===== config.mk =====
export PLATFORM = ihp-sg13g2
export DESIGN_NAME = count_display_flat
export DESIGN_NICKNAME = d
export VERILOG_FILES = /design/src/rtl/count_display_if.sv /design/src/rtl/count_display.sv /design/src/flat_wrapper.sv
export SDC_FILE = /design/constraint.sdc
export NUM_CORES = 1
export LEC_CHECK = 0
export ABC_AREA = 1
export BUFFER_PORTS_ARGS = -buffer_cell sg13g2_buf_2
export CAP_MARGIN = 25
export CELL_PAD_IN_SITES_DETAIL_PLACEMENT = 1
export CELL_PAD_IN_SITES_GLOBAL_PLACEMENT = 1
export CORE_ASPECT_RATIO = 1.4
export CORE_MARGIN = 20
export CORE_UTILIZATION = 35
export DETAILED_ROUTE_END_ITERATION = 8
export GPL_TIMING_DRIVEN = 0
export PLACE_DENSITY_LB_ADDON = 0.1
export RECOVER_POWER = 50
export SLEW_MARGIN = 20
export SYNTH_ARGS = -nofsm -noshare
export SYNTH_HDL_FRONTEND = slang
export SYNTH_SLANG_ARGS = --single-unit

===== constraint.sdc =====
create_clock -name clk -period 0.9 [get_ports clk]
set_input_delay 0.135 -clock clk [delete_from_list [all_inputs] [get_ports clk]]
set_output_delay 0.135 -clock clk [all_outputs]
set_load 0.1 [all_outputs]

===== src/rtl/count_display_if.sv =====
// Counter-to-display bus: binary count in, converted BCD, status and 7-segment scan out.
interface count_display_if #(
  parameter int N      = 6,
  parameter int DIGITS = 2
);
  logic [N-1:0]        q;
  logic [4*DIGITS-1:0] bcd;
  logic                valid;
  logic                busy;
  logic                ovf;
  logic [6:0]          seg;
  logic [DIGITS-1:0]   an;

  modport master (output q, input bcd, valid, busy, ovf, seg, an);
  modport slave  (input q, output bcd, valid, busy, ovf, seg, an);
endinterface


===== src/rtl/count_display.sv =====
// Binary-to-BCD double-dabble converter with a multiplexed 7-segment scanner.
// Define COUNT_DISPLAY_BLANK_EN to suppress leading zeros on the display.
module count_display #(
  parameter int N           = 6,
  parameter int DIGITS      = 2,
  parameter int REFRESH_DIV = 4
) (
  input  logic          clk,
  input  logic          reset,
  count_display_if.slave bus
);
  localparam int BW = 4*DIGITS;
  localparam int CW = $clog2(N+1);
  localparam int RW = (REFRESH_DIV > 1) ? $clog2(REFRESH_DIV) : 1;
  localparam int IW = (DIGITS > 1) ? $clog2(DIGITS) : 1;

  function automatic longint unsigned pow10m1(input int d);
    longint unsigned p = 1;
    for (int i = 0; i < d; i++) p = p * 10;
    return p - 1;
  endfunction
  localparam longint unsigned MAXV = pow10m1(DIGITS);

  typedef enum logic [1:0] {IDLE, SHIFT, DONE} state_t;

  state_t         state;
  logic [N-1:0]   sh, lat;
  logic [BW-1:0]  scr, adj, bcd_r;
  logic [CW-1:0]  bcnt;
  logic           valid_r, busy_r, ovf_r;
  logic           ovf_c;

  assign ovf_c = (64'(lat) > MAXV);

  genvar k;
  generate
    for (k = 0; k < DIGITS; k++) begin : g_add3
      assign adj[4*k +: 4] = (scr[4*k +: 4] >= 4'd5) ? scr[4*k +: 4] + 4'd3 : scr[4*k +: 4];
    end
  endgenerate

  always_ff @(posedge clk or posedge reset) begin
    if (reset) begin
      state   <= IDLE;
      sh      <= '0;
      lat     <= '0;
      scr     <= '0;
      bcnt    <= '0;
      bcd_r   <= '0;
      valid_r <= 1'b0;
      busy_r  <= 1'b0;
      ovf_r   <= 1'b0;
    end else begin
      case (state)
        IDLE: begin
          sh     <= bus.q;
          lat    <= bus.q;
          scr    <= '0;
          bcnt   <= CW'(N);
          busy_r <= 1'b1;
          state  <= SHIFT;
        end
        SHIFT: begin
          {scr, sh} <= {adj[BW-2:0], sh, 1'b0};
          bcnt      <= bcnt - 1'b1;
          if (bcnt == CW'(1)) state <= DONE;
        end
        DONE: begin
          // Saturate to all nines rather than show a truncated wrong value
          ovf_r   <= ovf_c;
          bcd_r   <= ovf_c ? {DIGITS{4'h9}} : scr;
          valid_r <= 1'b1;
          busy_r  <= 1'b0;
          state   <= IDLE;
        end
        default: state <= IDLE;
      endcase
    end
  end

  logic [RW-1:0] rcnt;
  logic [IW-1:0] idx;

  always_ff @(posedge clk or posedge reset) begin
    if (reset) begin
      rcnt <= '0;
      idx  <= '0;
    end else if (rcnt == RW'(REFRESH_DIV-1)) begin
      rcnt <= '0;
      idx  <= (idx == IW'(DIGITS-1)) ? '0 : idx + 1'b1;
    end else begin
      rcnt <= rcnt + 1'b1;
    end
  end

  logic [3:0] dig [DIGITS];
  generate
    for (k = 0; k < DIGITS; k++) begin : g_dig
      assign dig[k] = bcd_r[4*k +: 4];
    end
  endgenerate

`ifdef COUNT_DISPLAY_BLANK_EN
  // hz[k]: digit k and every digit above it are zero
  logic [DIGITS:0] hz;
  assign hz[DIGITS] = 1'b1;
  generate
    for (k = 0; k < DIGITS; k++) begin : g_hz
      assign hz[k] = (dig[k] == 4'd0) && hz[k+1];
    end
  endgenerate
`endif

  logic [6:0]        seg_c;
  logic [DIGITS-1:0] an_c;

  always_comb begin
    seg_c = 7'h7F;
    an_c  = '1;
    if (valid_r) begin
      an_c[idx] = 1'b0;
      case (dig[idx])
        4'd0:    seg_c = 7'h40;
        4'd1:    seg_c = 7'h79;
        4'd2:    seg_c = 7'h24;
        4'd3:    seg_c = 7'h30;
        4'd4:    seg_c = 7'h19;
        4'd5:    seg_c = 7'h12;
        4'd6:    seg_c = 7'h02;
        4'd7:    seg_c = 7'h78;
        4'd8:    seg_c = 7'h00;
        4'd9:    seg_c = 7'h10;
        default: seg_c = 7'h7F;
      endcase
`ifdef COUNT_DISPLAY_BLANK_EN
      if (idx != '0 && hz[idx]) seg_c = 7'h7F;
`endif
    end
  end

  assign bus.bcd   = bcd_r;
  assign bus.valid = valid_r;
  assign bus.busy  = busy_r;
  assign bus.ovf   = ovf_r;
  assign bus.seg   = seg_c;
  assign bus.an    = an_c;
endmodule


===== src/flat_wrapper.sv =====
// flat-port wrapper written by rule: the top's interface ports become plain ports
module count_display_flat 
#(
  parameter int N           = 6,
  parameter int DIGITS      = 2,
  parameter int REFRESH_DIV = 4
)
  (clk, reset, bus_q, bus_bcd, bus_valid, bus_busy, bus_ovf, bus_seg, bus_an);
  count_display_if #(.N(N), .DIGITS(DIGITS)) bus_i ();
  input  logic clk;
  input  logic reset;
  input wire logic [$bits(bus_i.q)-1:0] bus_q;
  output wire logic [$bits(bus_i.bcd)-1:0] bus_bcd;
  output wire logic [$bits(bus_i.valid)-1:0] bus_valid;
  output wire logic [$bits(bus_i.busy)-1:0] bus_busy;
  output wire logic [$bits(bus_i.ovf)-1:0] bus_ovf;
  output wire logic [$bits(bus_i.seg)-1:0] bus_seg;
  output wire logic [$bits(bus_i.an)-1:0] bus_an;
  assign bus_i.q = bus_q;
  assign bus_bcd = bus_i.bcd;
  assign bus_valid = bus_i.valid;
  assign bus_busy = bus_i.busy;
  assign bus_ovf = bus_i.ovf;
  assign bus_seg = bus_i.seg;
  assign bus_an = bus_i.an;
  count_display #(.N(N), .DIGITS(DIGITS), .REFRESH_DIV(REFRESH_DIV)) u_core (.clk(clk), .reset(reset), .bus(bus_i));
endmodule

# Yosys cells after proc, flatten, opt, wreduce, memory -nomap -nowiden
# Memory sizes are Yosys's and may differ from the RTL's.
# Index checks and enable logic that the tools add are counted.
dict set report op_classes {
  n_div 0
  addsub 5
  mux 17
  n_reduce_logical 4
  bitwise 2
  shift 0
  n_mul 0
  eq_ne 5
  n_lt_le_gt_ge 5
}
# op n
set ops {}
lappend ops {{$mux W4} 4}
lappend ops {{$pmux W8 S2} 1}
lappend ops {{$pmux W6 S2} 1}
lappend ops {{$ge A4 B3 Y1 const B} 2}
lappend ops {{$mux W7} 1}
lappend ops {{$mux W2} 3}
lappend ops {{$pmux W3 S2} 1}
lappend ops {{$add A4 B2 Y4 const B} 1}
lappend ops {{$eq A2 B2 Y1 const B} 2}
lappend ops {{$pmux W2 S2} 1}
lappend ops {{$reduce_bool A2 Y1} 2}
lappend ops {{$add A3 B2 Y3 const B} 1}
lappend ops {{$eq A3 B1 Y1 const B} 1}
lappend ops {{$mux W3} 1}
lappend ops {{$sub A3 B1 Y3 const B} 1}
lappend ops {{$add A2 B1 Y2 const B} 1}
lappend ops {{$eq A2 B1 Y1 const B} 1}
lappend ops {{$ge A2 B2 Y1 const B} 1}
lappend ops {{$logic_not A2 Y1} 1}
lappend ops {{$lt A1 B2 Y1 const B} 1}
lappend ops {{$mux W1} 2}
lappend ops {{$ne A2 B1 Y1 const B} 1}
lappend ops {{$not A1 Y2} 1}
lappend ops {{$not A2 Y2} 1}
lappend ops {{other kinds (5)} 5}
dict set report totals {
  ff_bits 32
  latch_bits 0
  word_cells 48
  inputBits 8
  output_inout_bits 20
  ram_bits 0
  romBits 112
  memories 1
}
# memory words word_bits rd rd_ports_with_merged_regs write_ports line
set memory_table {}
lappend memory_table {{(name not given)} 16 7 1 0 0 count_display.sv:122} ;# case (dig[idx])

# Longest topological paths before layout
# Gate-level depths: netlist of the first run.
dict set report logic_depth {
  word_depth 6
  ltp_mapped 9
  ltp_nobuf 9
}

# Worst setup path after synthesis of the first run
# OpenSTA, ideal clock, no wires.
dict set report synth_path {
  path_type {reg2out}
  from {register u_core.bcd_r[3], in the netlist u_core.bus.bcd[3]}
  to {output port bus_seg[4]}
  required_time_ns 0.765
  path_slack_ns -0.830
  arrival_time_ns 1.595
  stages_incl_launch_ff 5
  path_buffers 0
  cell_sequence {dfrbpq_1 > inv_1 > o21ai_1 > nor2_1 > o21ai_1}
}
dict set report synth_between {
  elab_chain_cells 5
}
# element line
set synth_lines {}
lappend synth_lines {{from (decl)} count_display.sv:28} ;# logic [BW-1:0] scr, adj, bcd_r;
lappend synth_lines {{from (signal assigned)} count_display.sv:71} ;# bcd_r <= ovf_c ? {DIGITS{4'h9}} : scr;
lappend synth_lines {{$mux W4 (implied by the code) (3 in a row)} count_display.sv:122}
lappend synth_lines {{$mem_v2 Z16 W7} n/a}
lappend synth_lines {{$mux W7} count_display.sv:120} ;# if (valid_r) begin
lappend synth_lines {{to (decl)} flat_wrapper.sv:17} ;# output wire logic [$bits(bus_i.seg)-1:0] bus_seg;
# No other way between the ends. The select of a mux whose other input is x is not followed.

# Worst setup path after layout of the first run
dict set report layout_path {
  from {register u_core.idx}
  to {output port bus_seg[0]}
}
dict set report layout_between {
  elab_chain_cells 6
}
# element line
set layout_lines {}
lappend layout_lines {{from (decl)} count_display.sv:82} ;# logic [IW-1:0] idx;
lappend layout_lines {{from (signal assigned)} count_display.sv:90} ;# idx <= (idx == IW'(DIGITS-1)) ? '0 : idx + 1'b1;
lappend layout_lines {{$not A1 Y2 (implied by the code)} count_display.sv:122}
lappend layout_lines {{$mux W4 (implied by the code) (3 in a row)} count_display.sv:122}
lappend layout_lines {{$mem_v2 Z16 W7} n/a}
lappend layout_lines {{$mux W7} count_display.sv:120}
# No other way between the ends. The select of a mux whose other input is x is not followed.

==> flow_metrics.tcl, run 1 <==
set metrics [dict create \
    status "finished with violations" \
    failed_checks "negative setup slack" \
    synth_area_um2 2890 \
    worst_ep_arrival_time_ns 1.27 \
    metal3RoutedLength_mm 2.26 \
    least_setup_slack_across_all_paths_after_layout_ns -0.509 \
    initial_core_util_pct 37.1 \
    cp_top_family "buffers and inverters" \
    yosys-top-cells-area "sg13g2_dfrbpq_1 54%, sg13g2_nand2_1 15%, sg13g2_o21ai_1 7.9%" \
    initial_antenna_violation_count 0 \
    timing.critical_path.slowest_cell_delay_ns 0.21 \
    min_path_type "in2reg" \
    internal-power_w 0.00272 \
    ir_drop_v 0.00646 \
    floorplan.core_area_um2 7790 \
    power_per_cell_area_nw_per_um2 996 \
    preCtsSetupSlack_ns -0.614 \
    worst-path-max-fanout 6 \
    finalNetCount 264 \
    cts_buffers 9 \
    max_cap_violations 0 \
    route.detailed.drc 0 \
    post_route_cells_drive_above_1_share_pct 32.2 \
    switching_share_pct 28.7 \
    synth.ff_latch_count 32 \
    count_of_vias_placed_by_the_detailed_router 1374 \
    cts_tree "built" \
    reg2reg_slack_ns -0.01 \
    synth_area_leader_cell "sg13g2_dfrbpq_1" \
    power.leakage_nw 250 \
    ctsHtreeMaxLevel 3 \
    post_synth_most_frequent_cells "60 x sg13g2_nand2_1, 32 x sg13g2_dfrbpq_1, 25 x sg13g2_o21ai_1" \
    clock-skew-final_ns 0.00401 \
    finalWeightedCongestion 0.504 \
    num_io_pins 28 \
    final_antenna_net_count 0 \
    share_seq_of_total_power_pct 52.1 \
    timing.critical_path.cells "buf_16 > buf_16 > o21ai_1 > buf_1 > nor2_2 > inv_2 > a21oi_2 > buf_1 > nand2_2 > buf_8" \
    main_flop_type_after_synthesis "sg13g2_dfrbpq_1" \
    total_global_routing_track_utilization_pct 5.39 \
    place.port_buffers 26 \
    yosysTopAreaCellShare_pct 54.3 \
    cp-start-kind "flip-flop" \
    synthCells 190 \
    dieWidth_um 117 \
    grt_pass1_wl_mm 9.88 \
    globalRoute.totalOverflow 0 \
    worst_setup_path_end_kind "output pin" \
    timing.critical_path.buf_inv 6 \
    max-slew-margin-rel_pct 90.0 \
    fmax_mhz 710 \
    regToRegStartpoint "u_core.state[1]" \
    switching_power_w 0.00109 \
    cts.path.max_buffers 2 \
    ys.warnings.count 1 \
    post_drt_via_cell_ratio 5.26 \
    fin_worst_hold_slack_ns 0.0914 \
    rsz0062_at_grt "true" \
    finalSetupViolations 10 \
    wl_per_instance_um 24.3 \
    netlist-cell-type-count 23 \
    hp-start "bus_q[0]" \
    wl_metal4_um 21 \
    syn_to_final_growth_pct 32.4 \
    1st_pass_router_iterations 4 \
    finalCritPeriodShare_pct 157 \
    die_height_um 147 \
    diodes 0 \
    cp.required_ns 0.76 \
    cts.hold.buffers_added 0 \
    max_slew.worst_pin.slew_ns 0.252 \
    top_layer_used "Metal4" \
    core.rowCount 27 \
    clk_pin_slew_ns 0.04 \
    timing_max_transition_violations_final 0 \
    timing.setup.critical_path_class "reg2out" \
    clkLatencyLatePin_ns 0.22 \
    number_of_failing_hold_endpoints_at_the_final_stage 0 \
    drt-initial-drc-count 48 \
    finalWorstPathRequiredPeriod_ns 1.41 \
    floorplan.tapcells 0 \
    routed_wirelength_mm 6.35 \
    synthesis.area_per_instance_um2 15.2 \
    cts_root_buffer "sg13g2_buf_4" \
    routedLengthmetal2_mm 4.07 \
    drv_fanout 0 \
    grt_start_max_net_pins 9 \
    timing.critical_path.slowest_stage_cell "sg13g2_dfrbpq_2" \
    via_count_of_the_first_global_routing_pass 1429 \
    sequential_to_total_area_share_from_yosys_stat_pct 54.3 \
    cts_sinks 32 \
    dominant_cell_by_count_in_the_synthesized_netlist "sg13g2_nand2_1" \
    share_clk_of_total_power_pct 21.3 \
    p_comb_share_pct 26.6 \
    crit_start "u_core.idx" \
    synthesis.nets 198 \
    fp.dieArea_um2 17200 \
    dp_hpwl_mm 4.82 \
]
path summary, 6_finish.rpt:
path / endpoint / cells after the start
min in group asynchronous: u_core.scr[7] / 3
worst min-delay path: u_core.sh[0] / 3
max in group asynchronous: u_core.bus.bcd[3] / 5
worst min register to register: u_core.rcnt[0] / 1
worst max register to register: u_core.scr[7] / 6
worst max-delay path: bus_seg[0] / 10
metrics by stage:
step / power (W) / std cells / utilization, % / setup TNS (ns) / instance area (um^2)
2_1_floorplan: 0.00267 / 190 / - / -3.42 / 2930
3_3_place_gp: 0.00282 / 216 / 40.7 / -11.10 / 3170
3_5_place_dp: 0.00284 / 227 / 41.7 / -8.03 / 3250
4_1_cts: 0.00383 / 254 / 48.2 / -3.63 / 3760
5_1_grt: 0.00396 / 261 / 49.1 / -5.36 / 3820
6_report: 0.00381 / 261 / 49.1 / -3.73 / 3820
worst min-delay path, stage by stage:
cell            delay [ns]
sg13g2_buf_2          0.06
sg13g2_nand2_1        0.04
sg13g2_o21ai_1        0.05
power groups by stage:
stage                     combinational (W)  sequential, W  clock [W]
after floorplan                    0.000512        0.00215          0
after global placement             0.000820        0.00200          0
after global routing                0.00105        0.00198   0.000917
after detailed placement           0.000837        0.00200          0
after CTS                           0.00101        0.00198   0.000838
final                               0.00101        0.00198   0.000812
cells by family after synthesis:
logic type / count (synthesis) / share of synthesized area, %
AND/OR/NAND/NOR: 91 / 25.0
flip-flops: 32 / 54.3
AO/OA/AOI/OAI: 31 / 10.1
buffers and inverters: 31 / 8.36
XOR/XNOR: 4 / 2.01
other: 1 / 0.251
routing by layer:
layer	vias up	global-route usage (%)
Metal5	-	0
Metal3	10	7.09
Metal1	757	-
Metal2	607	15.6
Metal4	0	0
placed cells by master, fill, tap and decap left out, types with 3 or more instances in the layout:
cell,n
sg13g2_nor2_2,5
sg13g2_dfrbpq_2,11
sg13g2_nand3b_1,3
sg13g2_buf_8,11
sg13g2_buf_4,9
sg13g2_buf_2,25
sg13g2_xnor2_1,3
sg13g2_nor2_1,4
sg13g2_buf_1,28
sg13g2_dfrbpq_1,21
sg13g2_inv_2,10
sg13g2_o21ai_1,25
sg13g2_a21oi_1,4
sg13g2_nand3_1,12
sg13g2_nand2b_1,4
sg13g2_buf_16,3
sg13g2_nand2_1,51
sg13g2_inv_1,16
sg13g2_nand2_2,9
flip-flops by register name, indices dropped and copies added (netlist names):
register          count
u_core.state          2
u_core.sh             6
u_core.bus.bcd        8
u_core.idx            1
u_core.bcnt           3
u_core.rcnt           2
u_core.bus.busy       1
u_core.scr            8
u_core.bus.valid      1
what timing repair did:
item	4_1_cts	5_1_grt
setup endpoints to repair	18	29
setup buffers	11	8
pin swaps	11	11
resized for setup	35	11
area by class of cell:
class	instances	area, um^2
Inverter	26	160
Tie cell	1	7.26
Clock buffer	16	181
Multi-Input combinational cell	126	1110
Timing Repair Buffer	55	699
Buffer	5	76.2
Fill cell	550	3970
Sequential cell	32	1590
No activity file was read; power rests on OpenSTA's default activity.
==> run 2, diff against run 1 <==
--- a/config.mk
+++ b/config.mk
@@ -15,2 +15,3 @@
 export CORE_UTILIZATION = 35
+export CTS_BUF_LIST = sg13g2_buf_16
 export DETAILED_ROUTE_END_ITERATION = 8
@@ -23 +24,2 @@
 export SYNTH_SLANG_ARGS = --single-unit
+export TNS_END_PERCENT = 5
==> constraint.sdc (replaced) <==
create_clock -name clk -period 0.9 [get_ports clk]
set_input_delay 0.27 -clock clk [delete_from_list [all_inputs] [get_ports clk]]
set_output_delay 0.27 -clock clk [all_outputs]
set_load 0.1 [all_outputs]
==> run 2 against run 1 <==
The run still ends with negative setup slack unresolved. Highest routed layer unchanged. Clock skew decreased by 0.0016 ns. Utilization grew 1.9 points. Critical path depth decreased by 1. Worst hold slack better by 0.17 ns. Final area is 3.8% higher. Largest cell class unchanged. Critical path type unchanged. Flip-flop and latch count unchanged.
==> flow_metrics.tcl, run 2 (synthesis results as in run 1) <==
set metrics [dict create \
    hp-start "u_core.rcnt[1]" \
    dp_hpwl_mm 4.70 \
    post_drt_via_cell_ratio 5.51 \
    grt_start_max_net_pins 9 \
    finalSetupViolations 39 \
    cts_root_buffer "sg13g2_buf_16" \
    ir_drop_v 0.0112 \
    cp-start-kind "flip-flop" \
    cts.hold.buffers_added 0 \
    status "finished with violations" \
    route.detailed.drc 0 \
    clkLatencyLatePin_ns 0.16 \
    n_fill_cell 529 \
    share_seq_of_total_power_pct 39.8 \
    initial_core_util_pct 37.1 \
    worst-path-max-fanout 7 \
    finalWorstPathRequiredPeriod_ns 1.44 \
    globalRoute.totalOverflow 0 \
    depth_of_the_worst_hold_timing_path 1 \
    num_io_pins 28 \
    place.port_buffers 26 \
    clock-skew-final_ns 0.00241 \
    grt_pass1_wl_mm 9.76 \
    internal-power_w 0.00372 \
    max_cap_violations 0 \
    dieWidth_um 117 \
    cts.path.max_buffers 2 \
    cts_tree "built" \
    1st_pass_router_iterations 4 \
    min_path_type "reg2reg" \
    max_slew.worst_pin.slew_ns 0.252 \
    share_clk_of_total_power_pct 40.5 \
    worst_r2r_endpoint "u_core.scr[7]" \
    worst_ep_arrival_time_ns 1.17 \
    initial_antenna_violation_count 0 \
    finalWeightedCongestion 0.502 \
    timing.critical_path.buf_inv 5 \
    cts_buffers 9 \
    via_count_of_the_first_global_routing_pass 1465 \
    die_height_um 147 \
    fmax_mhz 693 \
    core.rowCount 27 \
    switching_share_pct 25.2 \
    setup_total_negative_slack_ns -4.84 \
    failed_checks "negative setup slack" \
    floorplan.tapcells 0 \
    finalNetCount 254 \
    path_common_cell "sg13g2_buf_16" \
    layout.cells.most_common "sg13g2_nand2_1" \
    switching_power_w 0.00126 \
    least_setup_slack_across_all_paths_after_layout_ns -0.543 \
    wl_per_instance_um 24.4 \
    routed_wirelength_mm 6.13 \
    regToRegStartpoint "u_core.state[1]" \
    cp_top_family "buffers and inverters" \
    fin_worst_hold_slack_ns 0.264 \
    fp.dieArea_um2 17200 \
    total_global_routing_track_utilization_pct 5.31 \
    cp.required_ns 0.63 \
    timing.critical_path.cells "buf_16 > buf_16 > o21ai_1 > buf_2 > nor2_2 > inv_2 > a21oi_2 > nand3_1 > buf_8" \
    number_of_failing_hold_endpoints_at_the_final_stage 0 \
    layout_common_cells "56 x sg13g2_nand2_1, 25 x sg13g2_inv_1, 25 x sg13g2_o21ai_1" \
    cts_sinks 32 \
    ctsHtreeMaxLevel 3 \
    diodes 0 \
    timing.critical_path.slowest_cell_delay_ns 0.20 \
    p_comb_share_pct 19.7 \
    timing.setup.critical_path_class "reg2out" \
    final_antenna_net_count 0 \
    floorplan.core_area_um2 7790 \
    reg2reg_slack_ns -0.08 \
    power.leakage_nw 249 \
    worst_setup_path_end_kind "output pin" \
    holdPathEnd "u_core.rcnt[1]" \
    rsz0062_at_grt "true" \
    post_route_cells_drive_above_1_share_pct 28.3 \
    power_per_cell_area_nw_per_um2 1250 \
    timing.critical_path.slowest_stage_cell "sg13g2_dfrbpq_2" \
    count_of_vias_placed_by_the_detailed_router 1384 \
    timing_max_transition_violations_final 0 \
    drv_fanout 0 \
    finalCritPeriodShare_pct 160 \
    drt-initial-drc-count 73 \
    number_of_cells_on_the_worst_reg_to_reg_path 6 \
    syn_to_final_growth_pct 37.5 \
    clk_pin_slew_ns 0.02 \
    max-slew-margin-rel_pct 90.0 \
]
run 2: cell types whose count changed in the layout (fill, tap and decap cells not counted):
cell             previous run  this run
sg13g2_buf_1               28        13
sg13g2_inv_1               16        25
sg13g2_buf_16               3        11
sg13g2_buf_4                9         2
sg13g2_nand2_1             51        56
sg13g2_nand2_2              9         4
sg13g2_buf_2               25        21
sg13g2_dfrbpq_1            21        24
sg13g2_dfrbpq_2            11         8
sg13g2_inv_2               10         8
sg13g2_buf_8               11        12
sg13g2_nor2_1               4         5
sg13g2_nor2_2               5         4
run 2: per-layer routing:
layer / track usage (%) / vias up / wire, um
Metal1: - / 745 / -
Metal2: 14.7 / 624 / 3690
Metal3: 7.38 / 15 / 2350
Metal4: 0.166 / 0 / 95
Metal5: 0 / - / 0
run 2: stage by stage:
stage / setup WS [ns] / cell area (um^2) / util [%] / cells / total power (W)
2_1_floorplan: -0.781 / 2910 / - / 190 / 0.00265
3_3_place_gp: -0.438 / 3150 / 40.4 / 216 / 0.00281
3_5_place_dp: -0.690 / 3230 / 41.4 / 227 / 0.00282
4_1_cts: -0.569 / 3900 / 50.1 / 250 / 0.00499
5_1_grt: -0.627 / 3970 / 50.9 / 251 / 0.00513
6_report: -0.543 / 3970 / 50.9 / 251 / 0.00498
run 2: cell type report:
class	count	area, um^2	share of cell area, %
Buffer	5	90.7	2.29
Clock buffer	9	408	10.3
Clock inverter	7	38.1	0.960
Inverter	26	156	3.93
Multi-Input combinational cell	126	1090	27.4
Sequential cell	32	1580	39.9
Tie cell	1	7.26	0.183
Timing Repair Buffer	45	597	15.0
run 2: how the worst max path moves through the flow:
stage | from | endpoint | slack, ns | cells after the start
6_report | u_core.idx | bus_seg[6] | -0.54 | 9
5_1_grt | u_core.idx | bus_seg[3] | -0.63 | 9
4_1_cts | u_core.idx | bus_seg[3] | -0.57 | 9
3_5_place_dp | u_core.idx | bus_seg[3] | -0.69 | 8
3_3_place_gp | reset | u_core.rcnt[0] | -0.44 | 2
2_1_floorplan | u_core.bus.bcd[3] | bus_seg[4] | -0.78 | 4
run 2: power by group through the flow:
stage	clock, W	combinational [W]	sequential [W]
final	0.00202	0.000981	0.00198
after global routing	0.00212	0.00102	0.00199
after CTS	0.00206	0.000944	0.00199
after detailed placement	0	0.000826	0.00200
after global placement	0	0.000808	0.00200
after floorplan	0	0.000500	0.00215
run 2: repair_timing:
item	CTS	global route
setup buffers	7	1
endpoints found under the setup margin	34	35
gates resized for setup	30	16
pin swaps	3	4
==> run 3, diff against run 2 <==
clock period = 1.3 ns   (was 0.9 ns; I/O delays follow)
==> run 3 against run 2 <==
The flow still finishes with violations (negative setup slack). Final area decreased by 2.8%. Worst hold slack about the same. Sequential power decreased by 31%. Combinational power decreased by 31%. Utilization decreased by 1.4 points. Die area unchanged. Critical path type unchanged. Critical endpoint unchanged. Largest cell class unchanged. Largest power group unchanged. Highest routed layer unchanged.
==> flow_metrics.tcl, run 3 (synthesis results as in run 1) <==
set metrics [dict create \
    post_drt_via_cell_ratio 5.47 \
    regToRegStartpoint "u_core.state[1]" \
    ir_drop_v 0.00875 \
    final_antenna_net_count 0 \
    cts_tree "built" \
    cts_root_buffer "sg13g2_buf_16" \
    worst_setup_path_end_kind "output pin" \
    cp-start-kind "flip-flop" \
    clk_pin_slew_ns 0.02 \
    clkLatencyLatePin_ns 0.16 \
    floorplan.tapcells 0 \
    fin_worst_hold_slack_ns 0.264 \
    fmax_mhz 639 \
    finalNetCount 254 \
    grt-busiest-layer "Metal2" \
    dieWidth_um 117 \
    max_slew.worst_pin.slew_ns 0.253 \
    number_of_failing_hold_endpoints_at_the_final_stage 0 \
    timing_max_transition_violations_final 0 \
    1st_pass_router_iterations 4 \
    share_seq_of_total_power_pct 39.8 \
    dp_hpwl_mm 4.70 \
    use_metal3_pct 7.40 \
    status "finished with violations" \
    route.detailed.drc 0 \
    grtUsagemetal4_pct 0.166 \
    syn_to_final_growth_pct 33.6 \
    fp.dieArea_um2 17200 \
    share_clk_of_total_power_pct 40.5 \
    p_total_w 0.00345 \
    finalSetupViolations 7 \
    power_per_cell_area_nw_per_um2 895 \
    cts.path.max_buffers 2 \
    floorplan.core_area_um2 7790 \
    drv_fanout 0 \
    rsz0062_at_grt "true" \
    finalWorstPathRequiredPeriod_ns 1.57 \
    placed_area_um2 3230 \
    worst_ep_arrival_time_ns 1.18 \
    grt_pass1_wl_mm 9.76 \
    fin_area_um2 3860 \
    grt_start_max_net_pins 9 \
    number_of_cells_on_the_worst_reg_to_reg_path 6 \
    cts.hold.buffers_added 0 \
    timing.setup.critical_path_class "reg2out" \
    worst-path-max-fanout 7 \
    reg2reg_slack_ns 0.23 \
    crit_start "u_core.idx" \
    post_route_cells_drive_above_1_share_pct 22.3 \
    drt-initial-drc-count 62 \
    place.port_buffers 26 \
    crit_end "bus_seg[6]" \
    num_io_pins 28 \
    max-slew-margin-rel_pct 89.9 \
    die_height_um 147 \
    initial_core_util_pct 37.1 \
    least_setup_slack_across_all_paths_after_layout_ns -0.266 \
    cts_buffers 9 \
    setup_total_negative_slack_ns -1.68 \
    switching_share_pct 25.3 \
    cts_sinks 32 \
    layout_common_cells "60 x sg13g2_nand2_1, 28 x sg13g2_inv_1, 25 x sg13g2_o21ai_1" \
    total_global_routing_track_utilization_pct 5.28 \
    final_util_pct 49.5 \
    switching_power_w 0.000874 \
    p_comb_share_pct 19.7 \
    finalCritPeriodShare_pct 120 \
    failed_checks "negative setup slack" \
    min_path_type "reg2reg" \
    cp.required_ns 0.91 \
    core.rowCount 27 \
    max_cap_violations 0 \
    globalRoute.totalOverflow 0 \
    initial_antenna_violation_count 0 \
    via_count_of_the_first_global_routing_pass 1476 \
    power.leakage_nw 253 \
    diodes 0 \
    wl_per_instance_um 24.1 \
    clock-skew-final_ns 0.00230 \
    count_of_vias_placed_by_the_detailed_router 1373 \
    worst_r2r_endpoint "u_core.bus.bcd[7]" \
    ctsHtreeMaxLevel 3 \
    finalWeightedCongestion 0.502 \
    groute.layer.metal2.usage_pct 14.6 \
    routed_wirelength_mm 6.05 \
    layout.cells.most_common "sg13g2_nand2_1" \
    internal-power_w 0.00258 \
]
## run 3: changes by cell type in the layout (fill, tap and decap cells not counted), moves of 3 or more
| cell | before | now |
|---|---|---|
| sg13g2_nand2_2 | 4 | 0 |
| sg13g2_buf_1 | 13 | 20 |
| sg13g2_nand2_1 | 56 | 60 |
| sg13g2_inv_1 | 25 | 28 |
| sg13g2_buf_8 | 12 | 7 |
| sg13g2_inv_2 | 8 | 5 |
## run 3: final cells by class
type	instances	area, um^2
clock buffer	9	408
clock inverter	7	38.1
buffer	5	74.4
inverter	26	151
timing repair buffer	45	528
multi-input combinational	126	1070
sequential	32	1580
fill	534	3930
tie	1	7.26
## run 3: per-layer routing
metal	up-vias	wire, um
Metal5	-	0
Metal4	0	73
Metal3	10	2300
Metal2	619	3670
Metal1	744	-
## run 3: power by group through the flow
stage	clock [W]	sequential [W]	combinational, W
after global routing	0.00147	0.00138	0.000709
after floorplan	0	0.00149	0.000346
final	0.00140	0.00137	0.000679
after detailed placement	0	0.00138	0.000572
after CTS	0.00142	0.00137	0.000652
after global placement	0	0.00138	0.000560
## run 3: critical path, stage by stage (launching register included)
cell	delay (ns)
sg13g2_dfrbpq_2	0.20
sg13g2_buf_16	0.08
sg13g2_buf_16	0.06
sg13g2_o21ai_1	0.05
sg13g2_buf_2	0.10
sg13g2_nor2_2	0.09
sg13g2_inv_2	0.04
sg13g2_a21oi_2	0.12
sg13g2_nand3_1	0.13
sg13g2_buf_8	0.14
## run 3: metrics by stage
step | std cells | setup WS, ns
after floorplan | 190 | -0.501
after global placement | 216 | -0.158
after detailed placement | 227 | -0.410
after CTS | 250 | -0.289
after global routing | 251 | -0.345
final | 251 | -0.266
## run 3: what timing repair did
| action | in CTS | in global routing |
|---|---|---|
| resized for setup | 16 | 4 |
| setup buffers | 7 | 1 |
| pin swaps | 3 | 4 |
| endpoints found under the hold margin | 0 | 0 |
| endpoints found under the setup margin | 9 | 8 |
## run 3: how the worst min path moves through the flow
stage                         from              to  slack, ns  cells past startpoint
finish              u_core.rcnt[1]  u_core.rcnt[1]       0.26                      1
detailed placement  u_core.rcnt[1]  u_core.rcnt[1]       0.26                      1
floorplan           u_core.rcnt[0]  u_core.rcnt[0]       0.25                      1
global placement    u_core.rcnt[0]  u_core.rcnt[0]       0.26                      1
global route        u_core.rcnt[1]  u_core.rcnt[1]       0.29                      1
CTS                 u_core.rcnt[1]  u_core.rcnt[1]       0.27                      1
